===== config.mk =====
export PLATFORM = ihp-sg13g2
export DESIGN_NAME = branch_target_predictor
export DESIGN_NICKNAME = d
export VERILOG_FILES = /design/src/rtl/branch_target_predictor_pkg.sv /design/src/rtl/branch_target_predictor_btb_array.sv /design/src/rtl/branch_target_predictor.sv
export SDC_FILE = /design/constraint.sdc
export NUM_CORES = 1
export LEC_CHECK = 0
export ABC_AREA = 1
export BUFFER_PORTS_ARGS = -buffer_cell sg13g2_buf_4
export CORE_MARGIN = 20
export CORE_UTILIZATION = 55
export DETAILED_ROUTE_END_ITERATION = 10
export GPL_TIMING_DRIVEN = 0
export PLACE_DENSITY = 0.78
export SYNTH_ARGS = -nofsm -noshare
export SYNTH_HDL_FRONTEND = slang
export SYNTH_SLANG_ARGS = --single-unit
export TNS_END_PERCENT = 20

===== constraint.sdc =====
create_clock -name clk -period 2.4 [get_ports clk]
set_clock_uncertainty 0.05 [all_clocks]
set_input_delay 0.48 -clock clk [delete_from_list [all_inputs] [get_ports clk]]
set_output_delay 0.48 -clock clk [all_outputs]
set_load 0.01 [all_outputs]

===== src/rtl/branch_target_predictor_pkg.sv =====
`default_nettype none
// ============================================================================
// Module      : branch_target_predictor_pkg
// Description : Shared types, counter encodings and saturating counter
//               helpers for the fetch-stage branch target predictor.
// Contents    : lc3b_word    - 16-bit machine word / PC
//               lc3b_btb_ctr - 2-bit direction counter
//               BTB_SNT/WNT/WT/ST - counter encodings
//               sat_inc/sat_dec   - saturating counter steps
// Revision    : 1.0 - initial release
// ============================================================================
package branch_target_predictor_pkg;

    typedef logic [15:0] lc3b_word;
    typedef logic [1:0]  lc3b_btb_ctr;

    // Counter MSB is the predicted direction: 1x predicts taken.
    localparam lc3b_btb_ctr BTB_SNT = 2'b00;
    localparam lc3b_btb_ctr BTB_WNT = 2'b01;
    localparam lc3b_btb_ctr BTB_WT  = 2'b10;
    localparam lc3b_btb_ctr BTB_ST  = 2'b11;

    function automatic lc3b_btb_ctr sat_inc(input lc3b_btb_ctr ctr);
        return (ctr == BTB_ST) ? BTB_ST : ctr + 2'b01;
    endfunction

    function automatic lc3b_btb_ctr sat_dec(input lc3b_btb_ctr ctr);
        return (ctr == BTB_SNT) ? BTB_SNT : ctr - 2'b01;
    endfunction

endpackage
`default_nettype wire


===== src/rtl/branch_target_predictor_btb_array.sv =====
`default_nettype none
// ============================================================================
// Module      : branch_target_predictor_btb_array
// Description : Storage for the direct-mapped BTB: per-entry valid bit, tag,
//               target and 2-bit direction counter. Pure storage, no policy.
//               A combinational read path serves the fetch lookup, a second
//               combinational read path exposes the entry being trained, and
//               a single synchronous write port replaces a whole entry.
// Ports       : clk, rst_n        - clock, synchronous active-low reset
//               i_fetch_idx  -> o_fetch_{valid,tag,target,ctr}
//               i_upd_idx    -> o_upd_{valid,tag,target,ctr}
//               i_wr_en, i_wr_idx, i_wr_{tag,target,ctr} - write port
//                                  (a write always marks the entry valid)
// Revision    : 1.0 - initial release
// ============================================================================
module branch_target_predictor_btb_array
    import branch_target_predictor_pkg::*;
#(
    parameter int ENTRIES  = 8,
    parameter int TAG_BITS = 12
) (
    input  logic                        clk,
    input  logic                        rst_n,
    input  logic [$clog2(ENTRIES)-1:0]  i_fetch_idx,
    output logic                        o_fetch_valid,
    output logic [TAG_BITS-1:0]         o_fetch_tag,
    output lc3b_word                    o_fetch_target,
    output lc3b_btb_ctr                 o_fetch_ctr,
    input  logic [$clog2(ENTRIES)-1:0]  i_upd_idx,
    output logic                        o_upd_valid,
    output logic [TAG_BITS-1:0]         o_upd_tag,
    output lc3b_word                    o_upd_target,
    output lc3b_btb_ctr                 o_upd_ctr,
    input  logic                        i_wr_en,
    input  logic [$clog2(ENTRIES)-1:0]  i_wr_idx,
    input  logic [TAG_BITS-1:0]         i_wr_tag,
    input  lc3b_word                    i_wr_target,
    input  lc3b_btb_ctr                 i_wr_ctr
);

    logic [ENTRIES-1:0]  r_valid;
    lc3b_btb_ctr         r_ctr    [ENTRIES];
    logic [TAG_BITS-1:0] r_tag    [ENTRIES];
    lc3b_word            r_target [ENTRIES];

    // Valid and counter carry reset state; writes are dropped while in reset.
    always_ff @(posedge clk) begin
        if (!rst_n) begin
            r_valid <= '0;
            for (int i = 0; i < ENTRIES; i++) begin
                r_ctr[i] <= BTB_WNT;
            end
        end else if (i_wr_en) begin
            r_valid[i_wr_idx] <= 1'b1;
            r_ctr[i_wr_idx]   <= i_wr_ctr;
        end
    end

    // Tag and target are meaningless until valid is set, so they carry no reset.
    always_ff @(posedge clk) begin
        if (rst_n && i_wr_en) begin
            r_tag[i_wr_idx]    <= i_wr_tag;
            r_target[i_wr_idx] <= i_wr_target;
        end
    end

    // Reads observe pre-write contents; no bypass from the write port.
    assign o_fetch_valid  = r_valid[i_fetch_idx];
    assign o_fetch_tag    = r_tag[i_fetch_idx];
    assign o_fetch_target = r_target[i_fetch_idx];
    assign o_fetch_ctr    = r_ctr[i_fetch_idx];

    assign o_upd_valid    = r_valid[i_upd_idx];
    assign o_upd_tag      = r_tag[i_upd_idx];
    assign o_upd_target   = r_target[i_upd_idx];
    assign o_upd_ctr      = r_ctr[i_upd_idx];

endmodule
`default_nettype wire


===== src/rtl/branch_target_predictor.sv =====
`default_nettype none
// ============================================================================
// Module      : branch_target_predictor
// Description : Fetch-stage next-PC predictor. Direct-mapped BTB with one
//               2-bit saturating direction counter per entry. Lookup is
//               combinational; training from write-back is applied on the
//               rising edge and becomes visible the following cycle.
// Ports       : clk, rst_n                - clock, sync active-low reset
//               fetch_pc                  - PC being fetched
//               predict_addr/taken/hit    - lookup results
//               upd_valid/pc/taken/target - resolved control-flow outcome
//               mispredict_cnt            - saturating count of wrong
//                                           stored predictions
// Revision    : 1.0 - initial release
// ============================================================================
module branch_target_predictor
    import branch_target_predictor_pkg::*;
#(
    parameter int ENTRIES = 8
) (
    input  logic        clk,
    input  logic        rst_n,
    input  lc3b_word    fetch_pc,
    output lc3b_word    predict_addr,
    output logic        predict_taken,
    output logic        predict_hit,
    input  logic        upd_valid,
    input  lc3b_word    upd_pc,
    input  logic        upd_taken,
    input  lc3b_word    upd_target,
    output logic [15:0] mispredict_cnt
);

    localparam int IDX_BITS = $clog2(ENTRIES);
    localparam int TAG_BITS = 15 - IDX_BITS;

    logic [IDX_BITS-1:0] w_fetch_idx;
    logic [TAG_BITS-1:0] w_fetch_tag;
    logic [IDX_BITS-1:0] w_upd_idx;
    logic [TAG_BITS-1:0] w_upd_tag;

    logic                w_fetch_valid;
    logic [TAG_BITS-1:0] w_fetch_stored_tag;
    lc3b_word            w_fetch_target;
    lc3b_btb_ctr         w_fetch_ctr;

    logic                w_upd_valid_q;
    logic [TAG_BITS-1:0] w_upd_stored_tag;
    lc3b_word            w_upd_stored_target;
    lc3b_btb_ctr         w_upd_ctr;

    logic                w_upd_hit;
    logic                w_upd_pred_taken;
    logic                w_mispredict;
    logic                w_wr_en;
    lc3b_btb_ctr         w_wr_ctr;
    lc3b_word            w_wr_target;

    logic [15:0]         r_mispredict_cnt;

    // PC bit 0 is always zero for word-aligned fetches.
    logic                w_unused_pc_lsb;
    assign w_unused_pc_lsb = fetch_pc[0] ^ upd_pc[0];

    assign w_fetch_idx = fetch_pc[IDX_BITS:1];
    assign w_fetch_tag = fetch_pc[15:IDX_BITS+1];
    assign w_upd_idx   = upd_pc[IDX_BITS:1];
    assign w_upd_tag   = upd_pc[15:IDX_BITS+1];

    branch_target_predictor_btb_array #(
        .ENTRIES  (ENTRIES),
        .TAG_BITS (TAG_BITS)
    ) u_btb_array (
        .clk            (clk),
        .rst_n          (rst_n),
        .i_fetch_idx    (w_fetch_idx),
        .o_fetch_valid  (w_fetch_valid),
        .o_fetch_tag    (w_fetch_stored_tag),
        .o_fetch_target (w_fetch_target),
        .o_fetch_ctr    (w_fetch_ctr),
        .i_upd_idx      (w_upd_idx),
        .o_upd_valid    (w_upd_valid_q),
        .o_upd_tag      (w_upd_stored_tag),
        .o_upd_target   (w_upd_stored_target),
        .o_upd_ctr      (w_upd_ctr),
        .i_wr_en        (w_wr_en),
        .i_wr_idx       (w_upd_idx),
        .i_wr_tag       (w_upd_tag),
        .i_wr_target    (w_wr_target),
        .i_wr_ctr       (w_wr_ctr)
    );

    // ---------------- Lookup ----------------
    assign predict_hit   = w_fetch_valid && (w_fetch_stored_tag == w_fetch_tag);
    assign predict_taken = predict_hit && w_fetch_ctr[1];
    // Fall-through add wraps naturally in 16 bits.
    assign predict_addr  = predict_taken ? w_fetch_target : (fetch_pc + 16'd2);

    // ---------------- Training ----------------
    assign w_upd_hit        = w_upd_valid_q && (w_upd_stored_tag == w_upd_tag);
    assign w_upd_pred_taken = w_upd_hit && w_upd_ctr[1];

    // upd_valid gates everything so undriven upd_* fields cannot reach state.
    assign w_mispredict = upd_valid && (w_upd_pred_taken != upd_taken);
    assign w_wr_en      = upd_valid && (w_upd_hit || upd_taken);

    // A hit trains the existing counter; a taken miss allocates at weak-taken.
    // A not-taken hit rewrites the stored target unchanged.
    always_comb begin
        w_wr_ctr    = BTB_WT;
        w_wr_target = w_upd_stored_target;
        if (w_upd_hit) begin
            w_wr_ctr = upd_taken ? sat_inc(w_upd_ctr) : sat_dec(w_upd_ctr);
        end
        if (upd_taken) begin
            w_wr_target = upd_target;
        end
    end

    always_ff @(posedge clk) begin
        if (!rst_n) begin
            r_mispredict_cnt <= 16'h0000;
        end else if (w_mispredict && (r_mispredict_cnt != 16'hFFFF)) begin
            r_mispredict_cnt <= r_mispredict_cnt + 16'd1;
        end
    end

    assign mispredict_cnt = r_mispredict_cnt;

endmodule
`default_nettype wire


Word level (Yosys, flattened, before mapping)
Memories as Yosys holds them, arrays and structs flattened.
Index checks and enable logic that the tools add are counted.
- output and inout port bits: 34
- bits of input ports: 52
- bits in writable memories: 240
- logic and storage cells: 53
- bits in registers: 24
- memories kept: 3
- memory list (name ; depth ; width ; read ports ; clocked after memory_dff ; write ports ; RTL line ; RTL):
    u_btb_array.r_target ; 8 ; 16 ; 1 ; 0 ; 1 ; branch_target_predictor_btb_array.sv:44 ; lc3b_word r_target [ENTRIES];
    u_btb_array.r_tag ; 8 ; 12 ; 2 ; 0 ; 1 ; branch_target_predictor_btb_array.sv:43 ; logic [TAG_BITS-1:0] r_tag [ENTRIES];
    u_btb_array.r_ctr ; 8 ; 2 ; 2 ; 0 ; 8 ; branch_target_predictor_btb_array.sv:42 ; lc3b_btb_ctr r_ctr [ENTRIES];
- multiplexer cells: 21
- add/subtract/negate cells: 4
- order comparisons: 3
- bitwise operators: 1
- equal/unequal tests: 6
- reduce and logical (&&, ||, !) cells: 13
- operators by type and width (kind ; count):
    $mux W16 ; 2
    $eq A12 B12 Y1 ; 2
    $add A16 B1 Y16 const B ; 1
    $add A16 B2 Y16 const B ; 1
    $ne A16 B16 Y1 const B ; 1
    $mux W1 ; 10
    $mux W2 ; 5
    $logic_and A1 B1 Y1 ; 9
    $lt A3 B4 Y1 const B ; 2
    $or A8 B8 Y8 ; 1
    $bmux W1 S3 ; 2
    $demux W1 S3 ; 1
    $ge A3 B1 Y1 const B ; 1
    $mux W3 ; 1
    $add A2 B1 Y2 const B ; 1
    $eq A2 B2 Y1 const B ; 1
    $logic_not A2 Y1 ; 1
    $reduce_and A2 Y1 ; 1
    $reduce_or A2 Y1 ; 1
    $sub A2 B1 Y2 const B ; 1
    $logic_or A1 B1 Y1 ; 1
    $ne A1 B1 Y1 ; 1
    $ne A1 B1 Y1 const B ; 1

Longest topological paths before layout
Gate-level depths: netlist of run 1.
- word-level depth: 10
- gate-level depth with buffers: 24
- gate-level depth less buffers: 19

Modules after synthesis
From an unflattened synthesis of run 1, not the netlist that was laid out.
- cell total of the unflattened synthesis: 2603
- area total of the unflattened synthesis: 32236.4 um2
- by module, submodules not included (module ; sequential area each (um2) ; cells an instance ; area each (um2) ; times used):
    branch_target_predictor_btb_array ; 12149.2 ; 2300 ; 28770.9 ; 1
    branch_target_predictor ; 783.8 ; 303 ; 3465.4 ; 1

Least setup slack after synthesis of run 1
OpenSTA, ideal clock, no wires.
- kind: input to output
- from: in fetch_pc[3]
- to: out predict_addr[15]
- arrival time: 1.910 ns
- stages: 16
- slack: -0.040 ns
- required time: 1.870 ns
- path through: buf_2 inv_4 nor2_1 nand2_1 nor2_1 nand2_1 nor2_2 nand2_1 nor2b_1 nand2_1 nor2_1 nand2_1 nor3_1 xor2_1 nand2_1 o21ai_1
- longest elaborated chain between the ends: 5
- RTL lines (element ; RTL line ; RTL):
    start: declaration ; branch_target_predictor.sv:23 ; input lc3b_word fetch_pc,
    $mem_v2 Z8 W12 / $bmux W1 S3 (equally long branches) ; -- ;
    $eq A12 B12 Y1 / $mux W1 (equally long branches) ; branch_target_predictor.sv:94, branch_target_predictor_btb_array.sv:68 ;
    $logic_and A1 B1 Y1 ; branch_target_predictor.sv:94 ; assign predict_hit = w_fetch_valid && (w_fetch_stored_tag == w_fetch_tag);
    $logic_and A1 B1 Y1 ; branch_target_predictor.sv:95 ; assign predict_taken = predict_hit && w_fetch_ctr[1];
    $mux W16 * ; branch_target_predictor.sv:97 ; assign predict_addr = predict_taken ? w_fetch_target : (fetch_pc + 16'd2);
    end: declaration ; branch_target_predictor.sv:24 ; output lc3b_word predict_addr,
Mark *: on every way between the ends. The rest lies on a longest branch, timed or not. The select of a mux whose other input is x is not followed.

Final worst setup path of run 1
- from: in fetch_pc[1]
- to: out predict_addr[5]
Same word-level chain as after synthesis.

==> out/results.ini, run 1 <==
[run_status]
outcome=finished with violations
failed_checks=setup timing

[finish]
drive_gt1_share_pct=25.3
stdcell_area_mm2=0.0387
syn_to_final_growth_pct=40.2
layout.nets=2596
fin_cells=2549
antenna_cells=0

[power_and_ir_drop]
ir_drop_mv=9.53
power_density_mw_per_mm2=330
finalPower_uw=12800
p_leak_uw=1.05

[critical_path]
worstRegToRegCells=23
path_max_fanout=8
end_kind=primary output
start_kind=input port
worstPathRequired_ns=1.87
r2r_slack_ns=-0.22
arrival_ns=2.59
r2r_start=u_btb_array.r_tag[5][6]$_DFFE_PP_
critPathKind=input port to primary output
r2r-end=u_btb_array.r_target[7][0]$_DFFE_PP_

[global_route]
grt_max_degree=9
grt_first_pass_wirelength_um=122000
antenna_found_initial=0
grt-ovfl-total=0
track_usage_pct=15.6
grt_pass1_vias=15400

[logic_synthesis]
synth_area_mm2=0.0276
synth_top_area_cell=dfrbpq_1
synthFlopType=dfrbpq_1
synth_common_cells=682 x nand2_1, 264 x dfrbpq_1, 169 x nand3_1, 144 x o21ai_1, 94 x nand2b_1
synth_top_area_share_pct=46.9
ys_types=35
syn_area_per_cell_um2=14.4
synth_cells=1920
synth-seq-cells=264
yosysMostFrequentCell=nand2_1
synth.area.top_cells=dfrbpq_1 47%, nand2_1 18%, nand3_1 5.6%
synth_warnings=1
ys_seq_area_share_pct=46.9

[place]
hpwl_um=57300
dp.cells=2366
gp_congestion=0.549
io_buffers=63
place_area_mm2=0.0313

[clock_network]
cts_buffer_depth=3
cts.htree.levels=3
cts_sinks=264
cts-hold-fix-buffers=0
cts_root_buf=buf_8
cts_buffers=42
cts_tree=built
clk_latency_ns=0.32
clkTransAtPathRegs_ns=0.03

[floorplan]
die_y_um=264
die_area_mm2=0.0697
ios=86
die_width_um=264
initial_core_util_pct=56.3
rows=58
core_region_area_mm2=0.0490
n_tap_cell=0

[sta]
slew_violations=0
slew_headroom_pct=73.2
fin_ws_ns=-0.721
setup_viol=282
period_needed_ns=3.12
tightest_slew_ns=0.672
holdWs_ns=0.235
fin_tns_setup_ns=-118.53
drv_fanout=0
rsz0062_at_grt=yes
period_share_pct=130
finalHoldViolCount=0
max_freq_ghz=0.320

[hold_path]
holdPathEnd=u_btb_array.r_target[3][6]$_DFFE_PP_
hold_start=u_btb_array.r_target[3][6]$_DFFE_PP_
hold_depth=2
min_path_type=flip-flop to flip-flop

[drt]
viasPerCell=6.84
vias=17400
routed_wl_um=95000
postRouteAntennaNets=0
drtPass1Iterations=5
wl_per_cell_um=37.3
remaining_drc_errors=0
dr.first_iter.drc_count=2132

[flow_run]
maxCapViolCount=0

==> power breakdown <==
group / internal (uW) / total (uW) / switching, uW
sequential: 6710 / 7020 / 307
clock: 2690 / 4130 / 1440
combinational: 689 / 1630 / 937
==> area by class of cell <==
class | count | area [um^2]
repair buffers | 326 | 5710
clock buffers | 49 | 2030
tie cells | 264 | 1920
fillers | 1791 | 10400
inverters | 67 | 430
plain buffers | 127 | 2510
multi-input cells | 1452 | 13200
flip-flops and latches | 264 | 12900
==> layer usage <==
layer / global-route usage [%] / vias to the layer above / routed length (um)
Metal1: - / 7420 / -
Metal5: 0.213 / - / 1340
Metal4: 3.65 / 133 / 16800
Metal3: 23.9 / 1905 / 37700
Metal2: 36.3 / 7986 / 39100
==> kinds of logic (layout without fill, tap and decap cells) <==
logic type,after synthesis,in the layout,synth area share (%)
multiplexers,5,5,0.329
flip-flops,264,264,46.9
AND/OR/NAND/NOR,1145,1145,33.8
other,1,264,0.0263
XOR/XNOR,30,30,1.58
AO/OA/AOI/OAI,272,272,9.54
buffers and inverters,203,569,7.88
==> state kept, by name, summed over array words and instances (netlist names) <==
| register | flops |
|---|---|
| u_btb_array.r_tag | 96 |
| mispredict_cnt | 16 |
| u_btb_array.r_target | 128 |
| u_btb_array.r_ctr | 16 |
| u_btb_array.r_valid | 8 |
==> cell usage in the layout (no fill, tap or decap), types with 2 or more instances in the layout <==
cell,synthesis,layout
buf_16,2,106
and2_1,6,6
nor4_2,0,3
nor2b_2,2,11
mux2_1,5,5
buf_2,22,35
tiehi,1,264
a22oi_1,23,23
buf_8,28,106
nor2b_1,22,13
a21oi_1,78,72
nor3_2,7,9
a21o_1,13,13
o21ai_1,144,144
inv_4,3,4
xor2_1,11,11
nand4_1,9,9
nand2_2,76,216
nand3_1,169,169
inv_1,61,57
nor2_1,48,30
xnor2_1,19,19
dfrbpq_1,264,264
a21oi_2,0,6
inv_2,2,3
nor2_2,19,37
buf_4,30,105
nor4_1,5,2
buf_1,54,150
nand2b_1,94,94
nand2_1,682,542
a221oi_1,14,14
inv_8,1,3
==> stage by stage <==
step	setup slack, ns	utilization, %
floorplan	0.000288	-
global placement	-0.876	62.1
detailed placement	-2.04	63.8
CTS	-0.511	75.2
global route	-0.775	78.9
finish	-0.721	78.9
==> worst max-delay path by stage <==
stage | slack [ns] | from | to
after floorplan | 0.0003 | fetch_pc[3] | predict_addr[15]
after global placement | -0.88 | fetch_pc[1] | predict_addr[5]
after detailed placement | -2.04 | upd_pc[1] | u_btb_array.r_target[7][10]$_DFFE_PP_
after CTS | -0.51 | fetch_pc[2] | predict_addr[14]
after global routing | -0.78 | fetch_pc[1] | predict_addr[11]
final | -0.72 | fetch_pc[1] | predict_addr[5]
==> worst max-delay path, stage by stage <==
cell and delay (ns):
buf_16 0.06, buf_16 0.07, buf_16 0.08, inv_8 0.03, buf_16 0.07, buf_2 0.12
buf_8 0.13, nand2b_1 0.10, nand3_1 0.07, nand3_1 0.17, nand3_1 0.13, nand3_1 0.13
nor4_2 0.16, nand3_1 0.11, buf_2 0.12, buf_2 0.10, buf_8 0.08, buf_8 0.08
nand2_1 0.04, o21ai_1 0.12, buf_4 0.12
==> what timing repair did <==
item,4_1_cts,5_1_grt
pin swaps,61,76
hold endpoints to repair,0,0
setup buffers,123,48
gates resized for setup,386,267
setup endpoints to repair,282,282
No activity file was read; power rests on OpenSTA's default activity.
==> run 2, diff against run 1 <==
--- a/config.mk
+++ b/config.mk
@@ -8,11 +8,12 @@
 export ABC_AREA = 1
 export BUFFER_PORTS_ARGS = -buffer_cell sg13g2_buf_4
 export CORE_MARGIN = 20
-export CORE_UTILIZATION = 55
+export CORE_UTILIZATION = 56
 export DETAILED_ROUTE_END_ITERATION = 10
 export GPL_TIMING_DRIVEN = 0
 export PLACE_DENSITY = 0.78
 export SYNTH_ARGS = -nofsm -noshare
 export SYNTH_HDL_FRONTEND = slang
+export SYNTH_HIERARCHICAL = 1
 export SYNTH_SLANG_ARGS = --single-unit
 export TNS_END_PERCENT = 20
==> out/results.ini, run 2 <==
[logic_synthesis]
synth_cells=2585  ; +35%
synth_warnings=4  ; +3
syn_area_per_cell_um2=12.4  ; -14%
synth_area_mm2=0.0321  ; +16%

[critical_path]
crit_path_frequent_cell=buf_16
max_stage_delay_ns=0.21  ; +0.04 ns
critPathKind=input port to primary output
r2r-end=u_btb_array/r_target[7][4]$_DFFE_PP_
start_kind=input port
path_cells=buf_16 > buf_16 > buf_16 > buf_16 > buf_16 > buf_16 > buf_1 > nor2_1 > nor2b_1 > nand2_1 > nand2_1 > nand2_1 > nand2_1 > xnor2_1 > nand3_1 > nor3_2 > nand2_2 > buf_8 > inv_8 > buf_16 > nand2_2 > o21ai_1 > buf_4
r2r_start=u_btb_array/r_tag[2][8]$_DFFE_PP_
arrival_ns=2.68  ; +0.09 ns
worstPathRequired_ns=1.87  ; about the same
r2r_slack_ns=-0.28  ; -0.06 ns
path_max_fanout=7  ; -1
worstRegToRegCells=25  ; +8.7%
cp_slowest_cell=nand2_1
end_kind=primary output

[hold_path]
hold_depth=2  ; unchanged
min_path_type=flip-flop to flip-flop
hold_start=u_btb_array/r_target[5][3]$_DFFE_PP_
holdPathEnd=u_btb_array/r_target[5][3]$_DFFE_PP_

[drt]
dr.first_iter.drc_count=2654  ; +24%
metal2_length_um=47200  ; +21%
remaining_drc_errors=0  ; unchanged
topRoutingLayerUsed=Metal5
viasPerCell=6.64  ; -3.0%
wl_per_cell_um=36.1  ; -3.1%
drtPass1Iterations=5  ; unchanged
metal3_length_um=46200  ; +22%
routed_wl_um=117000  ; +23%
wl_metal4_um=21400  ; +27%
vias=21500  ; +23%
postRouteAntennaNets=0  ; unchanged

[floorplan]
ios=86  ; unchanged
die_y_um=279  ; +5.8%
n_tap_cell=0  ; unchanged
initial_core_util_pct=57.3  ; +1.0 points
die_width_um=279  ; +5.8%
core_region_area_mm2=0.0560  ; +14%
rows=62  ; +6.9%
die_area_mm2=0.0781  ; +12%

[sta]
max_freq_ghz=0.311  ; -2.9%
finalHoldViolCount=0  ; unchanged
slew_headroom_pct=84.6  ; +11 points
drv_fanout=0  ; unchanged
period_needed_ns=3.21  ; +0.0936 ns
tightest_slew_ns=0.387  ; -0.285 ns
setup_viol=282  ; unchanged
rsz0062_at_grt=yes
period_share_pct=134  ; +3.9 points
fin_ws_ns=-0.815  ; -0.0937 ns
slew_violations=0  ; unchanged

[finish]
layout_commonest_cell=nand2_1
biggestRegsByFlops=u_btb_array/r_target: 128 flops, u_btb_array/r_tag: 96 flops
syn_to_final_growth_pct=38.7
antenna_cells=0  ; unchanged
n_fill_cell=2141  ; +20%
largest_register_ff_count=128  ; unchanged
stdcell_area_mm2=0.0445  ; +15%
multi_input_comb_area_mm2=0.0154  ; +17%
drive_gt1_share_pct=18.2  ; -7.1 points
layout.nets=3289  ; +27%
area.sequential_mm2=0.0129  ; unchanged
regMostFlops=u_btb_array/r_target
final_cell_mix=1022 x nand2_1, 289 x inv_1, 264 x dfrbpq_1, 264 x tiehi, 248 x o21ai_1

[place]
dp_worst_setup_slack_ns=-2.12  ; -0.0882 ns
place_area_mm2=0.0367  ; +17%
hpwl_um=77900  ; +36%
io_buffers=83  ; +32%
gp_congestion=0.508  ; -7.4%

[clock_network]
cts_sinks=264  ; unchanged
clk_latency_ns=0.33  ; about the same
cts.htree.levels=3  ; unchanged
cts_root_buf=buf_8
cts_buffer_depth=3  ; unchanged
cts_buffers=42  ; unchanged
clkTransAtPathRegs_ns=0.02  ; about the same
cts_tree=built
cts-hold-fix-buffers=0  ; unchanged

[global_route]
grt_first_pass_wirelength_um=152000  ; +25%
track_usage_pct=17.7  ; +2.1 points
grt_max_degree=9  ; unchanged
antenna_found_initial=0  ; unchanged
grt_pass1_vias=18900  ; +23%
grt-ovfl-total=0  ; unchanged

[flow_run]
maxCapViolCount=0  ; unchanged

[power_and_ir_drop]
power_density_mw_per_mm2=308  ; -6.6%
p_leak_uw=1.17  ; +12%
finalPower_uw=13700  ; +7.5%
ir_drop_mv=17.6  ; +85%

[run_status]
outcome=finished with violations
failed_checks=setup timing

[run 2: changes by cell type in the layout (fill, tap and decap cells not counted), moves of 38 or more]
cell / before / now
a21oi_1: 72 / 19
inv_1: 57 / 289
nand2b_1: 94 / 8
o21ai_1: 144 / 248
nand2_2: 216 / 81
buf_16: 106 / 151
buf_2: 35 / 73
nand2_1: 542 / 1022
nor2_1: 30 / 95
nor2b_1: 13 / 66
buf_1: 150 / 106
nand3_1: 169 / 219
[run 2: through the flow]
stage               hold WS [ns]  utilization, %  instances  TNS, ns
floorplan                  0.215               -       2847   -0.775
global placement           0.226            63.5       2930  -181.03
detailed placement         0.230            65.4       3080  -469.96
CTS                        0.238            76.7       3208   -46.16
global route               0.247            79.5       3242  -167.02
finish                     0.236            79.5       3242  -144.18
[run 2: timing repair]
action                     in CTS  in global routing
pin swaps                      63                 23
setup endpoints to repair     282                282
setup buffers                  81                 51
resized for setup             509                152
[run 2: layout make-up]
class	instances	share of cell area, %
timing repair buffer	350	15.6
sequential	264	29.0
inverter	298	3.80
multi-input combinational	1853	34.6
buffer	164	8.14
tie	264	4.30
clock buffer	49	4.55
[run 2: per-layer routing]
metal / up-vias / global-route usage [%]
Metal1: 9232 / -
Metal2: 9781 / 40.7
Metal3: 2328 / 26.8
Metal4: 186 / 4.90
Metal5: - / 0.336
[run 2: how the worst max path moves through the flow]
stage | from | endpoint | slack [ns] | depth (start not counted)
4_1_cts | fetch_pc[3] | predict_addr[8] | -0.54 | 25
6_report | fetch_pc[3] | predict_addr[4] | -0.81 | 23
2_1_floorplan | fetch_pc[3] | predict_addr[13] | -0.06 | 19
3_3_place_gp | fetch_pc[1] | predict_addr[4] | -0.79 | 18
5_1_grt | fetch_pc[3] | predict_addr[4] | -0.91 | 23
3_5_place_dp | upd_pc[3] | u_btb_array/r_tag[2][5]$_DFFE_PP_ | -2.12 | 29
[run 2: report_power, final]
| group | switching [uW] | internal [uW] | total [uW] |
|---|---|---|---|
| sequential | 272 | 6840 | 7110 |
| combinational | 1510 | 941 | 2450 |
| clock | 1470 | 2690 | 4160 |
[run 2: critical path: cells and delay by family]
| family | cells | cell delay [ns] |
|---|---|---|
| AND/OR/NAND/NOR | 10 | 1.01 |
| buffers and inverters | 11 | 0.88 |
| XOR/XNOR | 1 | 0.20 |
| AO/OA/AOI/OAI | 1 | 0.09 |
==> run 3, diff against run 2 <==
--- a/config.mk
+++ b/config.mk
@@ -7,8 +7,10 @@
 export LEC_CHECK = 0
 export ABC_AREA = 1
 export BUFFER_PORTS_ARGS = -buffer_cell sg13g2_buf_4
+export CELL_PAD_IN_SITES_DETAIL_PLACEMENT = 0
+export CELL_PAD_IN_SITES_GLOBAL_PLACEMENT = 1
 export CORE_MARGIN = 20
-export CORE_UTILIZATION = 56
+export CORE_UTILIZATION = 43
 export DETAILED_ROUTE_END_ITERATION = 10
 export GPL_TIMING_DRIVEN = 0
 export PLACE_DENSITY = 0.78
==> out/results.ini, run 3 (synthesis results as in run 2) <==
[run_status]
outcome=finished with violations
failed_checks=setup timing

[drt]
routed_wl_um=106000  ; -9.2%
viasPerCell=5.88  ; -11%
dr.first_iter.drc_count=1623  ; -39%
wl_per_cell_um=33.0  ; -8.7%
remaining_drc_errors=0  ; unchanged
vias=18900  ; -12%
postRouteAntennaNets=0  ; unchanged
drtPass1Iterations=5  ; unchanged

[flow_run]
maxCapViolCount=0  ; unchanged

[sta]
slew_headroom_pct=83.5  ; -1.1 points
setup_viol=278  ; -1.4%
period_needed_ns=3.09  ; -0.128 ns
rsz0062_at_grt=yes
slew_violations=0  ; unchanged
drv_fanout=0  ; unchanged
finalHoldViolCount=0  ; unchanged
fin_ws_ns=-0.687  ; +0.128 ns
tightest_slew_ns=0.415  ; +0.0277 ns
period_share_pct=129  ; -5.3 points
max_freq_ghz=0.324  ; +4.1%

[critical_path]
cp_slowest_cell=nand2_2
max_stage_delay_ns=0.15  ; -0.06 ns
start_kind=input port
crit_family=simple AND/OR/NAND/NOR gates
critPathKind=input port to primary output
path_max_fanout=8  ; +1
r2r_slack_ns=0.01  ; +0.29 ns
end_kind=primary output
arrival_ns=2.56  ; -0.12 ns
worstPathRequired_ns=1.87  ; about the same
critPathBufInv=10  ; -1
path_cells=buf_4 > buf_4 > buf_16 > inv_8 > buf_8 > buf_8 > nand3_1 > nand2_2 > nand2_2 > nand2_2 > nand2_2 > nand3b_1 > nor4_2 > nand4_1 > nor3_2 > nand2_2 > inv_4 > buf_8 > buf_16 > nand2_2 > o21ai_1 > buf_4
crit_path_frequent_cell=nand2_2

[global_route]
track_usage_pct=13.8  ; -4.0 points
grt_most_used_layer=Metal2
grt_pass1_vias=17800  ; -6.2%
metal3_usage_pct=23.5  ; -3.3 points
grt-ovfl-total=0  ; unchanged
grt_util_metal4_pct=0.542  ; -4.4 points
grt_max_degree=9  ; unchanged
antenna_found_initial=0  ; unchanged
grt_first_pass_wirelength_um=147000  ; -3.6%
use_metal2_pct=31.7  ; -9.0 points

[clock_network]
cts.htree.levels=3  ; unchanged
cts_sinks=264  ; unchanged
cts_tree=built
cts_buffers=42  ; unchanged
cts_buffer_depth=3  ; unchanged
clkTransAtPathRegs_ns=0.03  ; about the same
cts_root_buf=buf_8
clk_latency_ns=0.33  ; about the same

[finish]
n_fill_cell=4026  ; +88%
layout.nets=3270  ; -0.58%
final_cell_mix=1027 x nand2_1, 287 x inv_1, 264 x dfrbpq_1, 264 x tiehi, 248 x o21ai_1
drive_gt1_share_pct=17.5  ; -0.70 points
multi_input_comb_area_mm2=0.0153  ; -0.44%
largest_register_ff_count=128  ; unchanged
stdcell_area_mm2=0.0440  ; -1.3%
biggestRegsByFlops=u_btb_array/r_target: 128 flops, u_btb_array/r_tag: 96 flops
syn_to_final_growth_pct=36.9
regMostFlops=u_btb_array/r_target
layout_commonest_cell=nand2_1
antenna_cells=0  ; unchanged
area.sequential_mm2=0.0129  ; unchanged

[place]
gp_congestion=0.499  ; -1.8%
hpwl_um=84600  ; +8.6%
place_area_mm2=0.0367  ; unchanged
io_buffers=83  ; unchanged

[floorplan]
die_width_um=313  ; +12%
n_tap_cell=0  ; unchanged
die_area_mm2=0.0981  ; +26%
die_y_um=313  ; +12%
rows=71  ; +15%
core_region_area_mm2=0.0732  ; +31%
initial_core_util_pct=43.9  ; -13 points
ios=86  ; unchanged

[power_and_ir_drop]
p_leak_uw=2.17  ; +85%
finalPower_uw=13500  ; -1.6%
power_density_mw_per_mm2=307  ; -0.28%
ir_drop_mv=8.16  ; -54%

[hold_path]
min_path_type=flip-flop to flip-flop

[run 3: area by class of cell]
cell class | instances | share of cell area [%]
tie | 264 | 4.36
timing repair buffer | 329 | 14.3
inverter | 298 | 3.84
sequential | 264 | 29.4
buffer | 166 | 8.57
multi-input combinational | 1853 | 34.9
clock buffer | 49 | 4.61
[run 3: worst reg2reg max path: cells and delay by family, from the launching register on]
| family | cells | stage delay, ns |
|---|---|---|
| AO/OA/AOI/OAI | 1 | 0.10 |
| flip-flops | 1 | 0.18 |
| buffers and inverters | 9 | 0.65 |
| AND/OR/NAND/NOR | 13 | 1.02 |
| XOR/XNOR | 1 | 0.24 |
[run 3: worst paths after layout]
path,start,endpoint,depth (start not counted)
setup / recovery,fetch_pc[1],predict_addr[13],22
setup reg to reg,u_btb_array/r_tag[0][8]$_DFFE_PP_,u_btb_array/r_tag[4][8]$_DFFE_PP_,24
hold reg to reg,u_btb_array/r_target[1][10]$_DFFE_PP_,u_btb_array/r_target[1][10]$_DFFE_PP_,2
hold / removal,u_btb_array/r_target[1][10]$_DFFE_PP_,u_btb_array/r_target[1][10]$_DFFE_PP_,2
[run 3: repair_timing]
action | CTS | global route
pin swaps | 34 | 43
resized for setup | 373 | 249
gates cloned | 0 | 0
setup buffers | 46 | 64
hold buffers | 0 | 0
endpoints found under the setup margin | 282 | 282
endpoints found under the hold margin | 0 | 0
[run 3: metrics by stage]
step	TNS [ns]	hold WS, ns	cells	setup slack [ns]	utilization, %
6_report	-65.26	0.235	3223	-0.687	60.1
5_1_grt	-84.76	0.247	3223	-0.787	60.1
4_1_cts	-66.21	0.239	3174	-0.605	56.3
3_5_place_dp	-474.02	0.231	3080	-2.14	50.1
3_3_place_gp	-206.39	0.227	2930	-0.938	48.6
2_1_floorplan	-0.775	0.215	2847	-0.0631	-
[run 3: routing by layer]
metal,share of wire (%),vias to the layer above,wire [um]
Metal1,-,9207,-
Metal2,47,8848,49600
Metal3,47,875,49700
Metal4,6.5,14,6930
Metal5,0.076,-,81
[run 3: power by group]
part,switching [uW],internal [uW],total [uW]
Clock,1450,2690,4140
Combinational,1350,941,2290
Sequential,236,6840,7080
